[src/rtl/muldiv_unit_pkg.sv]
`default_nettype none
// ============================================================================
//  Module   : muldiv_unit_pkg
//  Purpose  : Shared operation codes, FSM state encoding and helpers for the
//             HI/LO multiply/divide engine.
//  Contents : MD_WIDTH / MD_CNT_W defaults, md_op_e, md_state_e,
//             md_is_arith(), md_is_signed()
//  Revision : 1.0  initial release
// ============================================================================
package muldiv_unit_pkg;

    localparam int MD_WIDTH = 32;
    localparam int MD_CNT_W = 5;

    typedef enum logic [2:0] {
        MD_NONE  = 3'd0,
        MD_MULT  = 3'd1,
        MD_MULTU = 3'd2,
        MD_DIV   = 3'd3,
        MD_DIVU  = 3'd4,
        MD_MTHI  = 3'd5,
        MD_MTLO  = 3'd6,
        MD_RSVD  = 3'd7
    } md_op_e;

    typedef enum logic [1:0] {
        MD_IDLE = 2'd0,
        MD_CALC = 2'd1,
        MD_FIX  = 2'd2
    } md_state_e;

    // Operations that run through the multi-cycle datapath.
    function automatic logic md_is_arith(input logic [2:0] op);
        return (op == MD_MULT) || (op == MD_MULTU) ||
               (op == MD_DIV)  || (op == MD_DIVU);
    endfunction

    // Operations whose operands are two's-complement.
    function automatic logic md_is_signed(input logic [2:0] op);
        return (op == MD_MULT) || (op == MD_DIV);
    endfunction

endpackage
`default_nettype wire

[src/rtl/muldiv_unit_if.sv]
`default_nettype none
// ============================================================================
//  Module   : muldiv_unit_if
//  Purpose  : Request/result bundle between EX and the HI/LO engine.
//  Signals  : start, md_op[2:0], a, b, flush   (EX -> engine)
//             busy, done, hi, lo               (engine -> EX)
//  Modports : master (EX side), slave (engine side)
//  Revision : 1.0  initial release
// ============================================================================
interface muldiv_unit_if
    import muldiv_unit_pkg::*;
#(
    parameter int WIDTH = MD_WIDTH
);
    logic             start;
    logic [2:0]       md_op;
    logic [WIDTH-1:0] a;
    logic [WIDTH-1:0] b;
    logic             flush;
    logic             busy;
    logic             done;
    logic [WIDTH-1:0] hi;
    logic [WIDTH-1:0] lo;

    modport master (
        output start, md_op, a, b, flush,
        input  busy, done, hi, lo
    );

    modport slave (
        input  start, md_op, a, b, flush,
        output busy, done, hi, lo
    );
endinterface
`default_nettype wire

[src/rtl/muldiv_unit_md_div_step.sv]
`default_nettype none
// ============================================================================
//  Module   : md_div_step
//  Purpose  : One combinational restoring-division step. The next dividend
//             bit is shifted from the top of quo into rem; if the partial
//             remainder covers the divisor it is subtracted and a 1 enters
//             the quotient, else a 0 enters.
//  Ports    : rem_i, quo_i, div_i (in)  rem_o, quo_o (out)
//  Revision : 1.0  initial release
// ============================================================================
module md_div_step #(
    parameter int WIDTH = 32
) (
    input  wire logic [WIDTH-1:0] rem_i,
    input  wire logic [WIDTH-1:0] quo_i,
    input  wire logic [WIDTH-1:0] div_i,
    output logic      [WIDTH-1:0] rem_o,
    output logic      [WIDTH-1:0] quo_o
);
    logic [WIDTH:0]   w_part;
    logic [WIDTH-1:0] w_diff;

    assign w_part = {rem_i, quo_i[WIDTH-1]};
    // When the subtraction is taken the result is below the divisor, so the
    // low WIDTH bits are exact.
    assign w_diff = w_part[WIDTH-1:0] - div_i;

    always_comb begin
        rem_o = w_part[WIDTH-1:0];
        quo_o = {quo_i[WIDTH-2:0], 1'b0};
        if (w_part >= {1'b0, div_i}) begin
            rem_o = w_diff;
            quo_o = {quo_i[WIDTH-2:0], 1'b1};
        end
    end
endmodule
`default_nettype wire

[src/rtl/muldiv_unit.sv]
`default_nettype none
// ============================================================================
//  Module   : muldiv_unit
//  Purpose  : Multi-cycle MULT/MULTU/DIV/DIVU engine owning HI/LO. Also
//             performs MTHI/MTLO in a single edge. Works on operand
//             magnitudes for 32 radix-2 steps, then applies the sign fix.
//  Ports    : clk, rst (sync, active-high)
//             md : muldiv_unit_if.slave (start, md_op, a, b, flush ->
//                  busy, done, hi, lo)
//  Revision : 1.0  initial release
// ============================================================================
module muldiv_unit
    import muldiv_unit_pkg::*;
#(
    parameter int WIDTH = MD_WIDTH,
    parameter int CNT_W = MD_CNT_W
) (
    input  wire logic     clk,
    input  wire logic     rst,
    muldiv_unit_if.slave  md
);
    md_state_e        state_q, state_d;
    md_op_e           op_q;
    logic             sa_q, sb_q;
    logic [WIDTH-1:0] acc_hi_q, acc_lo_q;   // product / {rem, quo}
    logic [WIDTH-1:0] bmag_q;               // multiplicand / divisor magnitude
    logic [CNT_W-1:0] cnt_q;
    logic [WIDTH-1:0] hi_q, lo_q;
    logic             done_q;

    logic             w_req_signed;
    logic             w_accept;
    logic [WIDTH-1:0] w_a_mag, w_b_mag;
    logic             w_is_mult;
    logic [WIDTH:0]   w_mul_sum;
    logic [WIDTH-1:0] w_div_rem, w_div_quo;
    logic [2*WIDTH-1:0] w_prod_fix;
    logic [WIDTH-1:0] w_quo_fix, w_rem_fix;
    logic [WIDTH-1:0] w_fix_hi, w_fix_lo;

    assign w_req_signed = md_is_signed(md.md_op);
    assign w_accept     = md.start && !md.flush && md_is_arith(md.md_op);
    assign w_a_mag      = (w_req_signed && md.a[WIDTH-1]) ? -md.a : md.a;
    assign w_b_mag      = (w_req_signed && md.b[WIDTH-1]) ? -md.b : md.b;
    assign w_is_mult    = (op_q == MD_MULT) || (op_q == MD_MULTU);

    // Shift-add: multiplier sits in acc_lo and is consumed LSB first while
    // the partial product grows into acc_hi.
    assign w_mul_sum = {1'b0, acc_hi_q} + (acc_lo_q[0] ? {1'b0, bmag_q} : '0);

    md_div_step #(.WIDTH(WIDTH)) u_div_step (
        .rem_i (acc_hi_q),
        .quo_i (acc_lo_q),
        .div_i (bmag_q),
        .rem_o (w_div_rem),
        .quo_o (w_div_quo)
    );

    // Sign fix. A zero divisor yields rem=|a| from the restoring loop, so
    // re-applying the dividend sign restores the raw a for HI.
    assign w_prod_fix = (sa_q ^ sb_q) ? -{acc_hi_q, acc_lo_q} : {acc_hi_q, acc_lo_q};
    assign w_quo_fix  = (sa_q ^ sb_q) ? -acc_lo_q : acc_lo_q;
    assign w_rem_fix  = sa_q ? -acc_hi_q : acc_hi_q;
    assign w_fix_hi   = w_is_mult ? w_prod_fix[2*WIDTH-1:WIDTH] : w_rem_fix;
    assign w_fix_lo   = w_is_mult ? w_prod_fix[WIDTH-1:0] :
                        ((bmag_q == '0) ? '1 : w_quo_fix);

    always_comb begin
        state_d = state_q;
        case (state_q)
            MD_IDLE: if (w_accept) state_d = MD_CALC;
            MD_CALC: begin
                if (md.flush)
                    state_d = MD_IDLE;
                else if (cnt_q == CNT_W'(WIDTH - 1))
                    state_d = MD_FIX;
            end
            MD_FIX:  state_d = MD_IDLE;
            default: state_d = MD_IDLE;
        endcase
    end

    always_ff @(posedge clk) begin
        if (rst) state_q <= MD_IDLE;
        else     state_q <= state_d;
    end

    always_ff @(posedge clk) begin
        if (rst) begin
            op_q     <= MD_NONE;
            sa_q     <= 1'b0;
            sb_q     <= 1'b0;
            acc_hi_q <= '0;
            acc_lo_q <= '0;
            bmag_q   <= '0;
            cnt_q    <= '0;
            hi_q     <= '0;
            lo_q     <= '0;
            done_q   <= 1'b0;
        end else begin
            done_q <= 1'b0;
            case (state_q)
                MD_IDLE: begin
                    if (w_accept) begin
                        op_q     <= md_op_e'(md.md_op);
                        sa_q     <= w_req_signed && md.a[WIDTH-1];
                        sb_q     <= w_req_signed && md.b[WIDTH-1];
                        acc_hi_q <= '0;
                        acc_lo_q <= w_a_mag;
                        bmag_q   <= w_b_mag;
                        cnt_q    <= '0;
                    end else if (md.start && !md.flush) begin
                        if (md.md_op == MD_MTHI) hi_q <= md.a;
                        if (md.md_op == MD_MTLO) lo_q <= md.a;
                    end
                end
                MD_CALC: begin
                    if (!md.flush) begin
                        cnt_q <= cnt_q + 1'b1;
                        if (w_is_mult) begin
                            {acc_hi_q, acc_lo_q} <= {w_mul_sum, acc_lo_q[WIDTH-1:1]};
                        end else begin
                            acc_hi_q <= w_div_rem;
                            acc_lo_q <= w_div_quo;
                        end
                    end
                end
                MD_FIX: begin
                    if (!md.flush) begin
                        hi_q   <= w_fix_hi;
                        lo_q   <= w_fix_lo;
                        done_q <= 1'b1;
                    end
                end
                default: ;
            endcase
        end
    end

    assign md.busy = (state_q != MD_IDLE);
    assign md.done = done_q;
    assign md.hi   = hi_q;
    assign md.lo   = lo_q;
endmodule
`default_nettype wire

[src/flat_wrapper.sv]
// flat-port wrapper written by rule: the top's interface ports become plain ports
module muldiv_unit_flat import muldiv_unit_pkg::*;
#(
    parameter int WIDTH = MD_WIDTH,
    parameter int CNT_W = MD_CNT_W
)
  (clk, rst, md_start, md_md_op, md_a, md_b, md_flush, md_busy, md_done, md_hi, md_lo);
  muldiv_unit_if #(.WIDTH(WIDTH)) md_i ();
  input  wire logic clk;
  input  wire logic rst;
  input wire logic [$bits(md_i.start)-1:0] md_start;
  input wire logic [$bits(md_i.md_op)-1:0] md_md_op;
  input wire logic [$bits(md_i.a)-1:0] md_a;
  input wire logic [$bits(md_i.b)-1:0] md_b;
  input wire logic [$bits(md_i.flush)-1:0] md_flush;
  output wire logic [$bits(md_i.busy)-1:0] md_busy;
  output wire logic [$bits(md_i.done)-1:0] md_done;
  output wire logic [$bits(md_i.hi)-1:0] md_hi;
  output wire logic [$bits(md_i.lo)-1:0] md_lo;
  assign md_i.start = md_start;
  assign md_i.md_op = md_md_op;
  assign md_i.a = md_a;
  assign md_i.b = md_b;
  assign md_i.flush = md_flush;
  assign md_busy = md_i.busy;
  assign md_done = md_i.done;
  assign md_hi = md_i.hi;
  assign md_lo = md_i.lo;
  muldiv_unit #(.WIDTH(WIDTH), .CNT_W(CNT_W)) u_core (.clk(clk), .rst(rst), .md(md_i));
endmodule
[config.mk]
export PLATFORM = ihp-sg13g2
export DESIGN_NAME = muldiv_unit_flat
export DESIGN_NICKNAME = d
export VERILOG_FILES = /design/src/rtl/muldiv_unit_pkg.sv /design/src/rtl/muldiv_unit_if.sv /design/src/rtl/muldiv_unit_md_div_step.sv /design/src/rtl/muldiv_unit.sv /design/src/flat_wrapper.sv
export SDC_FILE = /design/constraint.sdc
export NUM_CORES = 1
export LEC_CHECK = 0
export ABC_AREA = 1
export BUFFER_PORTS_ARGS = -buffer_cell sg13g2_buf_2
export CAP_MARGIN = 20
export CORE_MARGIN = 20
export CORE_UTILIZATION = 45
export DETAILED_ROUTE_END_ITERATION = 7
export GPL_ROUTABILITY_DRIVEN = 0
export GPL_TIMING_DRIVEN = 0
export PLACE_DENSITY = 0.71
export SLEW_MARGIN = 10
export SYNTH_ARGS = -nofsm -noshare
export SYNTH_HDL_FRONTEND = slang
export SYNTH_HIERARCHICAL = 1
export SYNTH_SLANG_ARGS = --single-unit
[constraint.sdc]
create_clock -name clk -period 3.3 [get_ports clk]
set_input_delay 0.495 -clock clk [delete_from_list [all_inputs] [get_ports clk]]
set_output_delay 0.495 -clock clk [all_outputs]
set_load 0.05 [all_outputs]
[ihp-sg13g2_excerpts/config.mk]
# Some lines of ihp-sg13g2/config.mk
# The design's config.mk overrides what is set with ?=.
export DONT_USE_CELLS += \
sg13g2_lgcp_1 \
sg13g2_sighold \
sg13g2_slgcp_1 \
sg13g2_dfrbp_2
export MIN_ROUTING_LAYER    ?= Metal2
export MAX_ROUTING_LAYER    ?= Metal5
[ihp-sg13g2_excerpts/tech.lef]
# Some lines of ihp-sg13g2/lef/sg13g2_tech.lef
LAYER Metal1
  TYPE ROUTING ;
  DIRECTION HORIZONTAL ;
  PITCH 0.42 ;
  WIDTH 0.16 ;
END Metal1
LAYER Metal2
  TYPE ROUTING ;
  DIRECTION VERTICAL ;
  PITCH 0.48 ;
  WIDTH 0.20 ;
END Metal2
LAYER Metal3
  TYPE ROUTING ;
  DIRECTION HORIZONTAL ;
  PITCH 0.42 ;
  WIDTH 0.20 ;
END Metal3
LAYER Metal4
  TYPE ROUTING ;
  DIRECTION VERTICAL ;
  PITCH 0.48 ;
  WIDTH 0.20 ;
END Metal4
LAYER Metal5
  TYPE ROUTING ;
  DIRECTION HORIZONTAL ;
  PITCH 0.42 ;
  WIDTH 0.20 ;
END Metal5
# Some lines of ihp-sg13g2/lef/sg13g2_stdcell.lef
SITE CoreSite
  CLASS CORE ;
  SIZE 0.48 BY 3.78 ;
END CoreSite
[ihp-sg13g2_excerpts/setRC.tcl]
# Some lines of ihp-sg13g2/setRC.tcl
# kohm/um and pF/um, for estimates until the routed wires are extracted.
set_layer_rc -layer Metal2 -resistance 2.53519E-03 -capacitance 1.69121E-04
set_layer_rc -layer Metal3 -resistance 1.54329E-03 -capacitance 1.82832E-04
set_layer_rc -layer Metal4 -resistance 6.31424E-04 -capacitance 1.66454E-04
set_layer_rc -layer Metal5 -resistance 6.84051E-04 -capacitance 8.57431E-05
set_wire_rc -signal -resistance 2.07259E-03 -capacitance 1.73072E-04
set_wire_rc -clock -resistance 2.48603E-03 -capacitance 1.44812E-04
[ihp-sg13g2_excerpts/cells.lib]
/* Parts of the Liberty data used for synthesis and timing (excerpt, values as in the source). It
   holds, for a selection of cell families, the type with the most total area after synthesis of the
   first run. It also covers part of the worst setup path after synthesis of the first run. Some of
   that path's arcs have their delay table, with only the index points near the path's slews and
   loads. Of an arc's conditions, only those that set its delay on the path are kept. Other cells,
   attributes and tables are omitted. */
/* ihp-sg13g2/lib/sg13g2_stdcell_typ_1p20V_25C.lib */
library (sg13g2_stdcell_typ_1p20V_25C) {
  delay_model : table_lookup;
  capacitive_load_unit (1,pf);
  leakage_power_unit : "1pW";
  time_unit : "1ns";
  voltage_unit : "1V";
  nom_temperature : 25;
  nom_voltage : 1.2;
  operating_conditions (sg13g2_stdcell_typ_1p20V_25C) {
    process : 1;
    temperature : 25;
    voltage : 1.2;
  }
  lu_table_template (TIMING_DELAY_7x7ds1) {
    variable_1 : input_net_transition;
    variable_2 : total_output_net_capacitance;
  }
  cell (sg13g2_a21oi_1) {
    area : 9.072;
    cell_leakage_power : 114.477;
    pin (Y) {
      direction : "output";
      function : "!((A1*A2)+B1)";
    }
    pin (A1) {
      direction : "input";
      capacitance : 0.00301392;
    }
    pin (A2) {
      direction : "input";
      capacitance : 0.00304949;
    }
    pin (B1) {
      direction : "input";
      capacitance : 0.00287829;
    }
  }
  cell (sg13g2_a221oi_1) {
    area : 14.5152;
    pin (Y) {
      direction : "output";
      function : "!((A1*A2)+(B1*B2)+C1)";
      timing () {
        related_pin : "B1";
        timing_sense : negative_unate;
        timing_type : combinational;
        when : "(A1 * !A2 * B2 * !C1)";
        cell_rise (TIMING_DELAY_7x7ds1) {
          index_1 ("0.0186, 0.0966, 0.174");
          index_2 ("0.001, 0.0234, 0.039");
          values ( \
            "0.0954356, 0.296232, 0.433787", \
            "0.122105, 0.32595, 0.464102", \
            "0.141586, 0.351917, 0.490416" \
          );
        }
      }
    }
    pin (A1) {
      direction : "input";
      capacitance : 0.00296655;
    }
    pin (A2) {
      direction : "input";
      capacitance : 0.00300247;
    }
    pin (B1) {
      direction : "input";
      capacitance : 0.00292453;
    }
    pin (B2) {
      direction : "input";
      capacitance : 0.00302059;
    }
    pin (C1) {
      direction : "input";
      capacitance : 0.0028559;
    }
  }
  cell (sg13g2_dfrbpq_1) {
    area : 48.9888;
    cell_leakage_power : 510.516;
    pin (Q) {
      direction : "output";
      function : "IQ";
    }
    pin (CLK) {
      direction : "input";
      capacitance : 0.00276968;
    }
    pin (D) {
      direction : "input";
      capacitance : 0.00141962;
    }
    pin (RESET_B) {
      direction : "input";
      capacitance : 0.00508666;
    }
    ff (IQ,IQN) {
      clear : "RESET_B'";
      clocked_on : "CLK";
      next_state : "D";
    }
  }
  cell (sg13g2_inv_1) {
    area : 5.4432;
    pin (Y) {
      direction : "output";
      function : "!(A)";
      timing () {
        related_pin : "A";
        timing_sense : negative_unate;
        timing_type : combinational;
        cell_fall (TIMING_DELAY_7x7ds1) {
          index_1 ("0.0186, 0.0966, 0.174, 0.3294");
          index_2 ("0.001, 0.0234, 0.039");
          values ( \
            "0.0198838, 0.0721482, 0.106608", \
            "0.0396842, 0.11785, 0.155482", \
            "0.0504068, 0.151895, 0.196172", \
            "0.0639681, 0.20284, 0.259958" \
          );
        }
      }
    }
    pin (A) {
      direction : "input";
      capacitance : 0.00286745;
    }
  }
  cell (sg13g2_nand2_1) {
    area : 7.2576;
    cell_leakage_power : 81.2456;
    pin (Y) {
      direction : "output";
      function : "!(A*B)";
    }
    pin (A) {
      direction : "input";
      capacitance : 0.00288593;
    }
    pin (B) {
      direction : "input";
      capacitance : 0.00297812;
    }
  }
  cell (sg13g2_nand2b_1) {
    area : 9.072;
    pin (Y) {
      direction : "output";
      function : "!(!A_N*B)";
      timing () {
        related_pin : "A_N";
        timing_sense : positive_unate;
        timing_type : combinational;
        cell_fall (TIMING_DELAY_7x7ds1) {
          index_1 ("0.0186, 0.0966, 0.174");
          index_2 ("0.001, 0.0234, 0.039");
          values ( \
            "0.0626503, 0.158686, 0.222765", \
            "0.0948581, 0.191487, 0.25572", \
            "0.11484, 0.211766, 0.276001" \
          );
        }
      }
    }
    pin (A_N) {
      direction : "input";
      capacitance : 0.00224218;
    }
    pin (B) {
      direction : "input";
      capacitance : 0.00302537;
    }
  }
  cell (sg13g2_nor3_2) {
    area : 16.3296;
    pin (Y) {
      direction : "output";
      function : "!(A+B+C)";
      timing () {
        related_pin : "C";
        timing_sense : negative_unate;
        timing_type : combinational;
        cell_rise (TIMING_DELAY_7x7ds1) {
          index_1 ("0.0186, 0.0966, 0.174");
          index_2 ("0.001, 0.0468, 0.078");
          values ( \
            "0.0462979, 0.253526, 0.390759", \
            "0.0695274, 0.282839, 0.420789", \
            "0.0837911, 0.313448, 0.451341" \
          );
        }
      }
    }
    pin (A) {
      direction : "input";
      capacitance : 0.00575969;
    }
    pin (B) {
      direction : "input";
      capacitance : 0.0057518;
    }
    pin (C) {
      direction : "input";
      capacitance : 0.00557185;
    }
  }
  cell (sg13g2_o21ai_1) {
    area : 9.072;
    cell_leakage_power : 126.64;
    pin (Y) {
      direction : "output";
      function : "!((A1+A2)*B1)";
    }
    pin (A1) {
      direction : "input";
      capacitance : 0.00337155;
    }
    pin (A2) {
      direction : "input";
      capacitance : 0.0033406;
    }
    pin (B1) {
      direction : "input";
      capacitance : 0.00320963;
    }
  }
}
## After elaboration in Yosys (flattened, before gate mapping)

Index checks and enable logic that the tools add are counted.

- Add/subtract/negate cells: 8
- $lt $le $gt $ge: 1
- Equality and inequality tests: 19
- Mux-type cells: 37
- Bitwise gates (word level): 2
- Reductions and logical operators: 21

Operator list:

| kind | number |
|---|---|
| $mux W32 | 23 |
| $pmux W32 S2 | 4 |
| $neg A32 Y32 | 4 |
| $mux W64 | 1 |
| $neg A64 Y64 | 1 |
| $add A32 B33 Y33 | 1 |
| $ge A33 B32 Y1 | 1 |
| $logic_not A32 Y1 | 1 |
| $sub A32 B32 Y32 | 1 |
| $mux W5 | 2 |
| $pmux W5 S2 | 1 |
| $reduce_and A5 Y1 | 2 |
| $eq A3 B2 Y1 const B | 3 |
| $eq A3 B3 Y1 const B | 3 |
| $ne A2 B1 Y1 const B | 4 |
| $eq A3 B1 Y1 const B | 2 |
| $mux W2 | 3 |
| $ne A2 B2 Y1 const B | 3 |
| $reduce_bool A2 Y1 | 3 |
| $add A5 B1 Y5 const B | 1 |
| $eq A5 B5 Y1 const B | 1 |
| $logic_or A1 B1 Y1 | 5 |
| $logic_and A1 B1 Y1 | 4 |
| $pmux W2 S2 | 1 |
| other kinds (11) | 13 |

- Register bits: 173
- Input port bits: 71
- Output and inout bits: 66
- Logic and storage cells: 99

## Logic depth before layout (Yosys ltp)

Gate-level depths: netlist of the first run.

- Depth after elaboration: 7
- Mapped depth: 40
- Gate-level depth less buffers: 38

## By module

The synthesis of the first run kept the hierarchy.

Modules (own cells, without submodules):

| module | instances | cells each | area an instance (µm²) | seq. area each (µm²) |
|---|---|---|---|---|
| muldiv_unit | 1 | 1,900 | 23,616.1 | 8,475.1 |
| md_div_step | 1 | 391 | 3,606.9 | 0.0 |

## Least setup slack after synthesis of the first run

OpenSTA, ideal clock, no wires.

- Kind: input to register
- From: input port md_a[1]
- To: register u_core.acc_lo_q[31]
- Setup time: 0.138 ns
- Arrival: 2.941 ns
- Data required time: 3.162 ns
- Path slack: 0.220 ns
- Cell stages on the path: 28
- Buffers on the path: 1
- Cell sequence: buf_2 -> or3_1 -> nand2b_1 -> nor2_1 -> nand2_1 -> nor2_1 -> nand3_1 -> nor2_1 -> inv_1 -> nor3_2 -> nand2_1 -> nor3_1 -> nand2_1 -> nor2_2 -> nand3b_1 -> nor2_1 -> inv_1 -> nor2_1 -> inv_1 -> nor3_1 -> nand2_1 -> nor2_1 -> nand3_1 -> inv_1 -> nand3b_1 -> o21ai_1 -> nand3_1 -> a221oi_1

- Cells in the longest elaborated chain, start to end: 4

Ends and longest elaborated chain:

| item | RTL line | RTL |
|---|---|---|
| start: declaration | flat_wrapper.sv:13 | `input wire logic [$bits(md_i.a)-1:0] md_a;` |
| $neg A32 Y32 | muldiv_unit.sv:43 | `assign w_a_mag = (w_req_signed && md.a[WIDTH-1]) ? -md.a : md.a;` |
| $mux W32 | muldiv_unit.sv:43 |  |
| $mux W32 | muldiv_unit.sv:104 | `if (w_accept) begin` |
| $pmux W32 S2 | muldiv_unit.sv:102 | `case (state_q)` |
| end signal: assignment | muldiv_unit.sv:109 | `acc_lo_q <= w_a_mag;` |
| end signal: assignment | muldiv_unit.sv:121 | `{acc_hi_q, acc_lo_q} <= {w_mul_sum, acc_lo_q[WIDTH-1:1]};` |
| end signal: assignment | muldiv_unit.sv:124 | `acc_lo_q <= w_div_quo;` |
| end: declaration | muldiv_unit.sv:25 | `logic [WIDTH-1:0] acc_hi_q, acc_lo_q;` |

No other way between the ends. The select of a mux whose other input is x is not followed.
A chain may end at the register's enable or synchronous reset.

## Worst setup path in the final report of the first run

- From: register u_core.acc_lo_q[0]
- To: register u_core.hi_q[14] (netlist: u_core/md.hi[14])

- Cells in the longest elaborated chain, start to end: 5

Ends and longest elaborated chain:

| item | RTL line | RTL |
|---|---|---|
| $neg A64 Y64 | muldiv_unit.sv:61 | `assign w_prod_fix = (sa_q ^ sb_q) ? -{acc_hi_q, acc_lo_q} : {acc_hi_q, acc_lo_q};` |
| $mux W64 | muldiv_unit.sv:61 |  |
| $mux W32 | muldiv_unit.sv:64 | `assign w_fix_hi = w_is_mult ? w_prod_fix[2*WIDTH-1:WIDTH] : w_rem_fix;` |
| $mux W32 | muldiv_unit.sv:129 | `if (!md.flush) begin` |
| $pmux W32 S2 | muldiv_unit.sv:102 |  |
| end signal: assignment | muldiv_unit.sv:113 | `if (md.md_op == MD_MTHI) hi_q <= md.a;` |
| end signal: assignment | muldiv_unit.sv:130 | `hi_q <= w_fix_hi;` |
| end: declaration | muldiv_unit.sv:28 | `logic [WIDTH-1:0] hi_q, lo_q;` |

No other way between the ends. The select of a mux whose other input is x is not followed.

## Use of the excerpt's cells after synthesis of the first run

Instances and area:

| library cell | number | total area (µm²) |
|---|---|---|
| dfrbpq_1 | 173 | 8,475.1 |
| a21oi_1 | 369 | 3,347.6 |
| o21ai_1 | 273 | 2,476.7 |
| nand2_1 | 283 | 2,053.9 |
| inv_1 | 243 | 1,322.7 |
| a221oi_1 | 59 | 856.4 |
| nand2b_1 | 71 | 644.1 |
| nor3_2 | 3 | 49.0 |
| types not in the excerpt (28) | 817 | 7,997.6 |
| all cells | 2,291 | 27,223.0 |

## Worst setup path after synthesis of the first run, arc by arc

OpenSTA, ideal clock, no wires.

- Kind: input to register
- Input arrival: 0.4950 ns

Arc by arc:

| library cell | pins | edge in and out | input transition (ns) | fanout | output load (pF) | arc delay (ns) | arrival at the output (ns) |
|---|---|---|---|---|---|---|---|
| buf_2 | A -> X | fall -> fall | 0.0000 | 6 | 0.0182 | 0.0754 | 0.5704 |
| or3_1 | A -> X | fall -> fall | 0.0402 | 2 | 0.0051 | 0.1540 | 0.7244 |
| nand2b_1 | A_N -> Y | fall -> fall | 0.0403 | 2 | 0.0057 | 0.0918 | 0.8162 |
| nor2_1 | B -> Y | fall -> rise | 0.0496 | 2 | 0.0059 | 0.0747 | 0.8909 |
| nand2_1 | A -> Y | rise -> fall | 0.0722 | 2 | 0.0057 | 0.0682 | 0.9591 |
| nor2_1 | B -> Y | fall -> rise | 0.0536 | 3 | 0.0088 | 0.0939 | 1.0530 |
| nand3_1 | A -> Y | rise -> fall | 0.0954 | 2 | 0.0057 | 0.0999 | 1.1529 |
| nor2_1 | B -> Y | fall -> rise | 0.0828 | 3 | 0.0089 | 0.1046 | 1.2575 |
| inv_1 | A -> Y | rise -> fall | 0.1003 | 1 | 0.0054 | 0.0558 | 1.3133 |
| nor3_2 | C -> Y | fall -> rise | 0.0382 | 2 | 0.0059 | 0.0746 | 1.3878 |
| nand2_1 | A -> Y | rise -> fall | 0.0776 | 3 | 0.0085 | 0.0836 | 1.4715 |
| nor3_1 | C -> Y | fall -> rise | 0.0689 | 2 | 0.0059 | 0.1158 | 1.5873 |
| (+4 left out) | - | - | - | - | - | - | - |
| inv_1 | A -> Y | rise -> fall | 0.0771 | 1 | 0.0028 | 0.0406 | 1.9817 |
| nor2_1 | B -> Y | fall -> rise | 0.0267 | 3 | 0.0089 | 0.0850 | 2.0666 |
| inv_1 | A -> Y | rise -> fall | 0.0937 | 1 | 0.0028 | 0.0452 | 2.1119 |
| nor3_1 | C -> Y | fall -> rise | 0.0298 | 2 | 0.0059 | 0.1028 | 2.2147 |
| nand2_1 | A -> Y | rise -> fall | 0.1155 | 2 | 0.0057 | 0.0808 | 2.2955 |
| nor2_1 | B -> Y | fall -> rise | 0.0610 | 3 | 0.0089 | 0.0970 | 2.3924 |
| nand3_1 | A -> Y | rise -> fall | 0.0970 | 2 | 0.0057 | 0.1003 | 2.4927 |
| inv_1 | A -> Y | fall -> rise | 0.0828 | 3 | 0.0090 | 0.0664 | 2.5591 |
| nand3b_1 | B -> Y | rise -> fall | 0.0559 | 2 | 0.0060 | 0.0994 | 2.6585 |
| o21ai_1 | A2 -> Y | fall -> rise | 0.0796 | 1 | 0.0029 | 0.0954 | 2.7540 |
| nand3_1 | A -> Y | rise -> fall | 0.0743 | 1 | 0.0029 | 0.0746 | 2.8285 |
| a221oi_1 | B1 -> Y | fall -> rise | 0.0588 | 1 | 0.0014 | 0.1129 | 2.9414 |

- Arrival: 2.9414 ns
- Data required time: 3.1618 ns
- Path slack: 0.2203 ns

==> results of run 1 <==
-- power by group --
group | internal [mW] | total (mW) | switching (mW)
sequential | 2.94 | 2.99 | 0.0522
combinational | 0.552 | 1.37 | 0.821
clock | 1.45 | 2.28 | 0.825
total | 4.94 | 6.64 | 1.70
-- timing repair --
action                                  4_1_cts  5_1_grt
pin swaps                                    15       50
endpoints found under the setup margin       59       76
setup buffers                               113       56
resized for setup                            20       93
-- how the worst max path moves through the flow --
stage | depth (start not counted) | startpoint | endpoint | slack, ps
4_1_cts | 48 | u_core/acc_lo_q[0] | u_core/md.lo[4] | -10
5_1_grt | 33 | u_core/acc_lo_q[3] | u_core/md.hi[21] | -240
2_1_floorplan | 28 | md_a[1] | u_core/acc_lo_q[31] | 220
6_report | 33 | u_core/acc_lo_q[0] | u_core/md.hi[14] | -30
3_5_place_dp | 38 | u_core/bmag_q[2] | u_core/acc_hi_q[25] | -580
3_3_place_gp | 32 | u_core/acc_lo_q[0] | u_core/md.hi[28] | -280
-- kinds of logic after synthesis --
family / after synthesis / synth area share
simple gates: 816 / 0.254
other cells: 1 / 0.000267
compound gates: 725 / 0.257
xor+xnor: 95 / 0.0507
flops: 173 / 0.311
mux: 3 / 0.00200
buf+inv: 478 / 0.125
-- registers in the layout, indices dropped and copies added, names as in the netlist --
name,flops
u_core/sb_q,1
u_core/state_q,2
u_core/cnt_q,5
u_core/md.lo,32
u_core/acc_lo_q,32
u_core/bmag_q,32
u_core/md.hi,32
u_core/sa_q,1
u_core/op_q,3
u_core/md.done,1
u_core/acc_hi_q,32
-- cell usage in the layout, fill, tap and decap left out, drive strengths merged --
cell / synthesis / final
nor4: 13 / 13
nor2b: 23 / 23
dfrbpq: 173 / 173
a221oi: 59 / 59
nand3: 104 / 104
nand3b: 18 / 18
nor3: 49 / 49
nand2: 344 / 344
xnor2: 73 / 73
mux2: 3 / 3
and3: 10 / 10
nor2: 169 / 169
o21ai: 273 / 273
nand4: 10 / 10
buf: 228 / 637
tiehi: 1 / 173
xor2: 22 / 22
and2: 4 / 4
or3: 1 / 1
a21o: 9 / 9
inv: 250 / 263
a21oi: 377 / 377
a22oi: 7 / 7
nand2b: 71 / 71
-- area by class of cell --
| type | count | area [um^2] | area share |
|---|---|---|---|
| Clock buffer | 49 | 1500 | 0.0451 |
| Buffer | 224 | 1920 | 0.0576 |
| Sequential cell | 173 | 8490 | 0.255 |
| Multi-Input combinational cell | 1639 | 15600 | 0.467 |
| Tie cell | 173 | 1260 | 0.0376 |
| Inverter | 250 | 1400 | 0.0419 |
| Timing Repair Buffer | 364 | 3120 | 0.0937 |
| Clock inverter | 13 | 70.8 | 0.00212 |
-- per-layer routing --
metal   track usage  wire [um]  part of all wire  up-vias
Metal1            -          -                 -     8737
Metal2        0.327      39500              0.47     8417
Metal3        0.188      33400              0.40     1166
Metal4       0.0255      10300              0.12       30
Metal5            0        254            0.0030        -
-- cells in the mapped netlist, types with 18 or more instances --
master	count	share of area
nor2_1	157	0.042
nor2b_1	20	0.0067
dfrbpq_1	173	0.31
o21ai_1	273	0.091
nand3b_1	18	0.0084
nor3_1	46	0.015
nand2b_1	71	0.024
nand3_1	104	0.035
a21oi_1	369	0.12
xnor2_1	73	0.039
nand2_1	283	0.075
inv_1	243	0.049
a221oi_1	59	0.031
buf_1	208	0.055
nand2_2	61	0.024
xor2_1	22	0.012
-- worst register-to-register path, delay by kind of cell, from the launching register on --
kind | cells | stage delay [ps]
DFF | 1 | 220
and+or+nand+nor | 25 | 2290
buffers and inverters | 6 | 510
AOI/OAI and AO/OA | 2 | 200
-- through the flow --
stage	cell area (um^2)	setup TNS [ps]	cells	hold slack, ps	power, mW
finish	33400	-73.5	2885	292	6.64
CTS	32700	-16.4	2860	289	6.51
detailed placement	30300	-21950	2689	281	4.14
global route	33400	-4840	2885	287	6.85
global placement	29400	-4060	2570	273	4.05
floorplan	28500	0	2463	265	3.80
==> impl_metrics.toml, run 1 <==
[power]
vdd_drop_max_v = 0.00383
leakage_nw = 1790
power_density_mw_per_mm2 = 199

[layout]
fillCellCount = 3495
drive_above_1_share = 0.124
area_delta_synth_final_pct = 22.5
nets = 2945
final_core_util = 0.561
antenna_cells = 0

[sta]
hold_viol_final = 0
setup_viol = 4
setup_ws_ps = -31.0
rsz0062_at_grt = "yes"
clock.fmax_mhz = 300
min_period_ps = 3330
worst_pin_slew_ps = 410
max_slew_margin = 0.836
drv_fanout = 1
finalMaxSlewViolations = 0
fin_crit_sh = 1.01
finClkSkew_ps = 24.2

[setup_path]
critPathKind = "register to register"
startpoint_type = "register"
critical-path-top-delay-family = "simple AND/OR/NAND/NOR gates"
r2r_end = "u_core/md.hi[14]"
rrSetupSlack_ps = -30
cp.arrival_ps = 3590
critPathCaptureType = "register"
crit_buf_inv = 6
critPathSlowestCell = "dfrbpq_2"
critPathMaxFanout = 5
crit_path_max_incr_delay_ps = 220
r2r_cells = 33
worst_path_most_repeated_cell = "nand2_2"
crit_required_ps = 3550
r2r-start = "u_core/acc_lo_q[0]"

[routing]
routed_wl_um = 83500
wire_per_inst_um = 28.9
drtAntennaViolNets = 0
first_iter_violations = 1511
drc = 0
drtPass1Iterations = 5
viasPerCell = 6.36
vias = 18400

[clock_network]
cts_tree = "done"
cts_num_sinks = 173
root_buffer = "buf_8"
htreeDepth = 5
ctsHoldBuffers = 0
insertion_delay_ps = 390
cts_max_path_buffers = 3
cts_buffers = 49
path_clk_slew_ps = 30

[placed_design]
place_hpwl_um = 65400
place_ws_ps = -579
port_buffers = 107

[logic_synthesis]
ys_seq_area_frac = 0.311
synth-seq-cells = 173
synth_cell_types = 36
yosys_most_used_dff = "dfrbpq_1"
syn-cell-area_mm2 = 0.0272
syn_area_per_cell_um2 = 11.9
yosys_warnings = 5
syn_inst = 2291

[run_status]
violations = "max-fanout violations, negative setup slack"
status = "finished, violations left"

[global_route]
grt_start_max_net_pins = 17
antenna_found_initial = 0
grt_pass1_wl_um = 122000
grt_pass1_vias = 16900
grt_remaining_overflow = 0
track_usage = 0.131

[die]
die_x_um = 286
die_area_mm2 = 0.0818
well_tap_count = 0
coreArea_mm2 = 0.0595
die_h_um = 286
num_rows = 64
initial_core_util = 0.458
num_io_pins = 137

[worst_hold_path]
hold_path_class = "register to register"
holdPathEnd = "u_core/cnt_q[1]"
min_path_cells = 2
worstHoldStart = "u_core/cnt_q[1]"

[flow_run]
cap_violations = 0
No activity file was read; power rests on OpenSTA's default activity.
==> run 2, diff against run 1 <==
--- a/config.mk
+++ b/config.mk
@@ -9,11 +9,12 @@
 export BUFFER_PORTS_ARGS = -buffer_cell sg13g2_buf_2
 export CAP_MARGIN = 20
 export CORE_MARGIN = 20
-export CORE_UTILIZATION = 45
+export CORE_UTILIZATION = 33
+export CTS_CLUSTER_SIZE = 4
 export DETAILED_ROUTE_END_ITERATION = 7
 export GPL_ROUTABILITY_DRIVEN = 0
 export GPL_TIMING_DRIVEN = 0
-export PLACE_DENSITY = 0.71
+export PLACE_DENSITY = 0.57
 export SLEW_MARGIN = 10
 export SYNTH_ARGS = -nofsm -noshare
 export SYNTH_HDL_FRONTEND = slang
==> run 2 against run 1 <==
Against the previous run: critical path depth increased by 2; clock power increased by 35%; sequential cell count unchanged; non-clock buffer count increased by 130; core utilization decreased by 13 points; sequential share of layout area decreased by 1.4 points; fmax decreased by 5.9%; total power increased by 14%; largest power group is now clock; count of clock-buffer cells in the layout unchanged; largest cell class unchanged; sequential power about the same; the run still ends with max-fanout violations, negative setup slack unresolved; critical path type unchanged; hold slack got worse by 4.5 ps.
==> impl_metrics.toml, run 2 (synthesized netlist as in run 1, its figures left out) <==
[global_route]
track_usage = 0.110
metal4_usage = 0.0149
grt_remaining_overflow = 0
antenna_found_initial = 0
grt_pass1_wl_um = 132000
grt_pass1_vias = 17500
grt.metal3_usage = 0.166
grt_start_max_net_pins = 17
grt.metal2_usage = 0.271
busiest_layer = "Metal2"

[worst_hold_path]
hold_path_class = "register to register"
min_path_cells = 2

[routing]
wire_per_inst_um = 30.4
drtPass1Iterations = 5
vias = 18500
routed_wl_um = 91600
first_iter_violations = 1360
drc = 0
viasPerCell = 6.14
drtAntennaViolNets = 0

[clock_network]
insertion_delay_ps = 310
cts_buffers = 49
root_buffer = "buf_16"
cts_num_sinks = 173
cts_tree = "done"
path_clk_slew_ps = 30
htreeDepth = 5
ctsHoldBuffers = 0
cts_max_path_buffers = 3

[layout]
antenna_cells = 0
drive_above_1_share = 0.131
finalInstanceArea_mm2 = 0.0353
area_delta_synth_final_pct = 29.7
fillCellCount = 5212
final_cell_mix = "548 x buf_1, 344 x a21oi_1, 273 x o21ai_1"
nets = 3075
final_common_cell = "buf_1"
final_core_util = 0.434
instances_no_fill = 3015

[sta]
finalMaxSlewViolations = 0
worst_pin_slew_ps = 442
fin_crit_sh = 1.07
max_slew_margin = 0.824
min_period_ps = 3540
hold_ws_ps = 288
clock.fmax_mhz = 282
finClkSkew_ps = 12.7
hold_viol_final = 0
setup_ws_ps = -241
drv_fanout = 1
setup_viol = 23
rsz0062_at_grt = "yes"

[die]
num_io_pins = 137
num_rows = 75
well_tap_count = 0
coreArea_mm2 = 0.0814
die_area_mm2 = 0.107
die_h_um = 327
die_x_um = 327
initial_core_util = 0.335

[power]
power_mw = 7.59
leakage_nw = 3050
vdd_drop_max_v = 0.0106
power_density_mw_per_mm2 = 215

[flow_run]
cap_violations = 0

[setup_path]
crit_path_max_incr_delay_ps = 190
worst_path_most_repeated_cell = "nand2_2"
critPathMaxFanout = 6
startpoint_type = "register"
cp.arrival_ps = 3720
critPathKind = "register to register"
critPathCaptureType = "register"
r2r_cells = 35
crit_required_ps = 3480
critPathSlowestCell = "dfrbpq_2"

[placed_design]
place_area_mm2 = 0.0303
place_hpwl_um = 71700
dp.cells = 2689
port_buffers = 107

[run_status]
violations = "max-fanout violations, negative setup slack"
status = "finished, violations left"
==> run 2: cell count changes in the layout (fill, tap and decap cells not counted), sizes merged <==
cell and delta:
buf +130
==> run 2: worst max-delay path, delay by kind of cell, from the launching register on <==
family / cells / cell delay, ps
flops: 1 / 190
buf+inv: 6 / 570
compound gates: 4 / 430
simple gates: 25 / 2200
==> run 2: final timing paths <==
check | to | from | slack (ps)
setup / recovery | u_core/md.hi[25] | u_core/acc_lo_q[1] | -240
hold reg to reg | u_core/cnt_q[3] | u_core/cnt_q[3] | 290
setup reg to reg | u_core/md.hi[25] | u_core/acc_lo_q[1] | -240
hold / removal | u_core/cnt_q[3] | u_core/cnt_q[3] | 290
==> run 2: report_power, final <==
part / internal, mW / switching (mW)
clock: 2.16 / 0.908
combinational: 0.642 / 0.878
sequential: 2.94 / 0.0523
total: 5.75 / 1.84
==> run 2: area by class of cell <==
class,instances,area (um^2),area share
Tie cell,173,1260,0.0356
Sequential cell,173,8490,0.240
Timing Repair Buffer,494,4290,0.122
Clock inverter,13,70.8,0.00200
Multi-Input combinational cell,1639,15700,0.444
Clock buffer,49,2220,0.0630
Inverter,250,1400,0.0395
Buffer,224,1910,0.0541
==> run 2: through the flow <==
step,setup TNS [ps],setup WS [ps]
after detailed placement,-27090,-612
after global routing,-11880,-459
after CTS,-245,-63.7
after global placement,-7270,-378
final,-3120,-241
after floorplan,0,220
==> run 2: layer usage <==
| metal | wire length, um | up-vias |
|---|---|---|
| Metal1 | - | 9002 |
| Metal2 | 44500 | 8526 |
| Metal3 | 38100 | 940 |
| Metal4 | 8660 | 33 |
| Metal5 | 353 | - |
==> run 2: timing repair <==
action / in CTS / in global routing
setup endpoints to repair: 63 / 84
resized for setup: 24 / 130
setup buffers: 254 / 113
endpoints found under the hold margin: 0 / 0
pin swaps: 27 / 77
gates cloned: 0 / 0
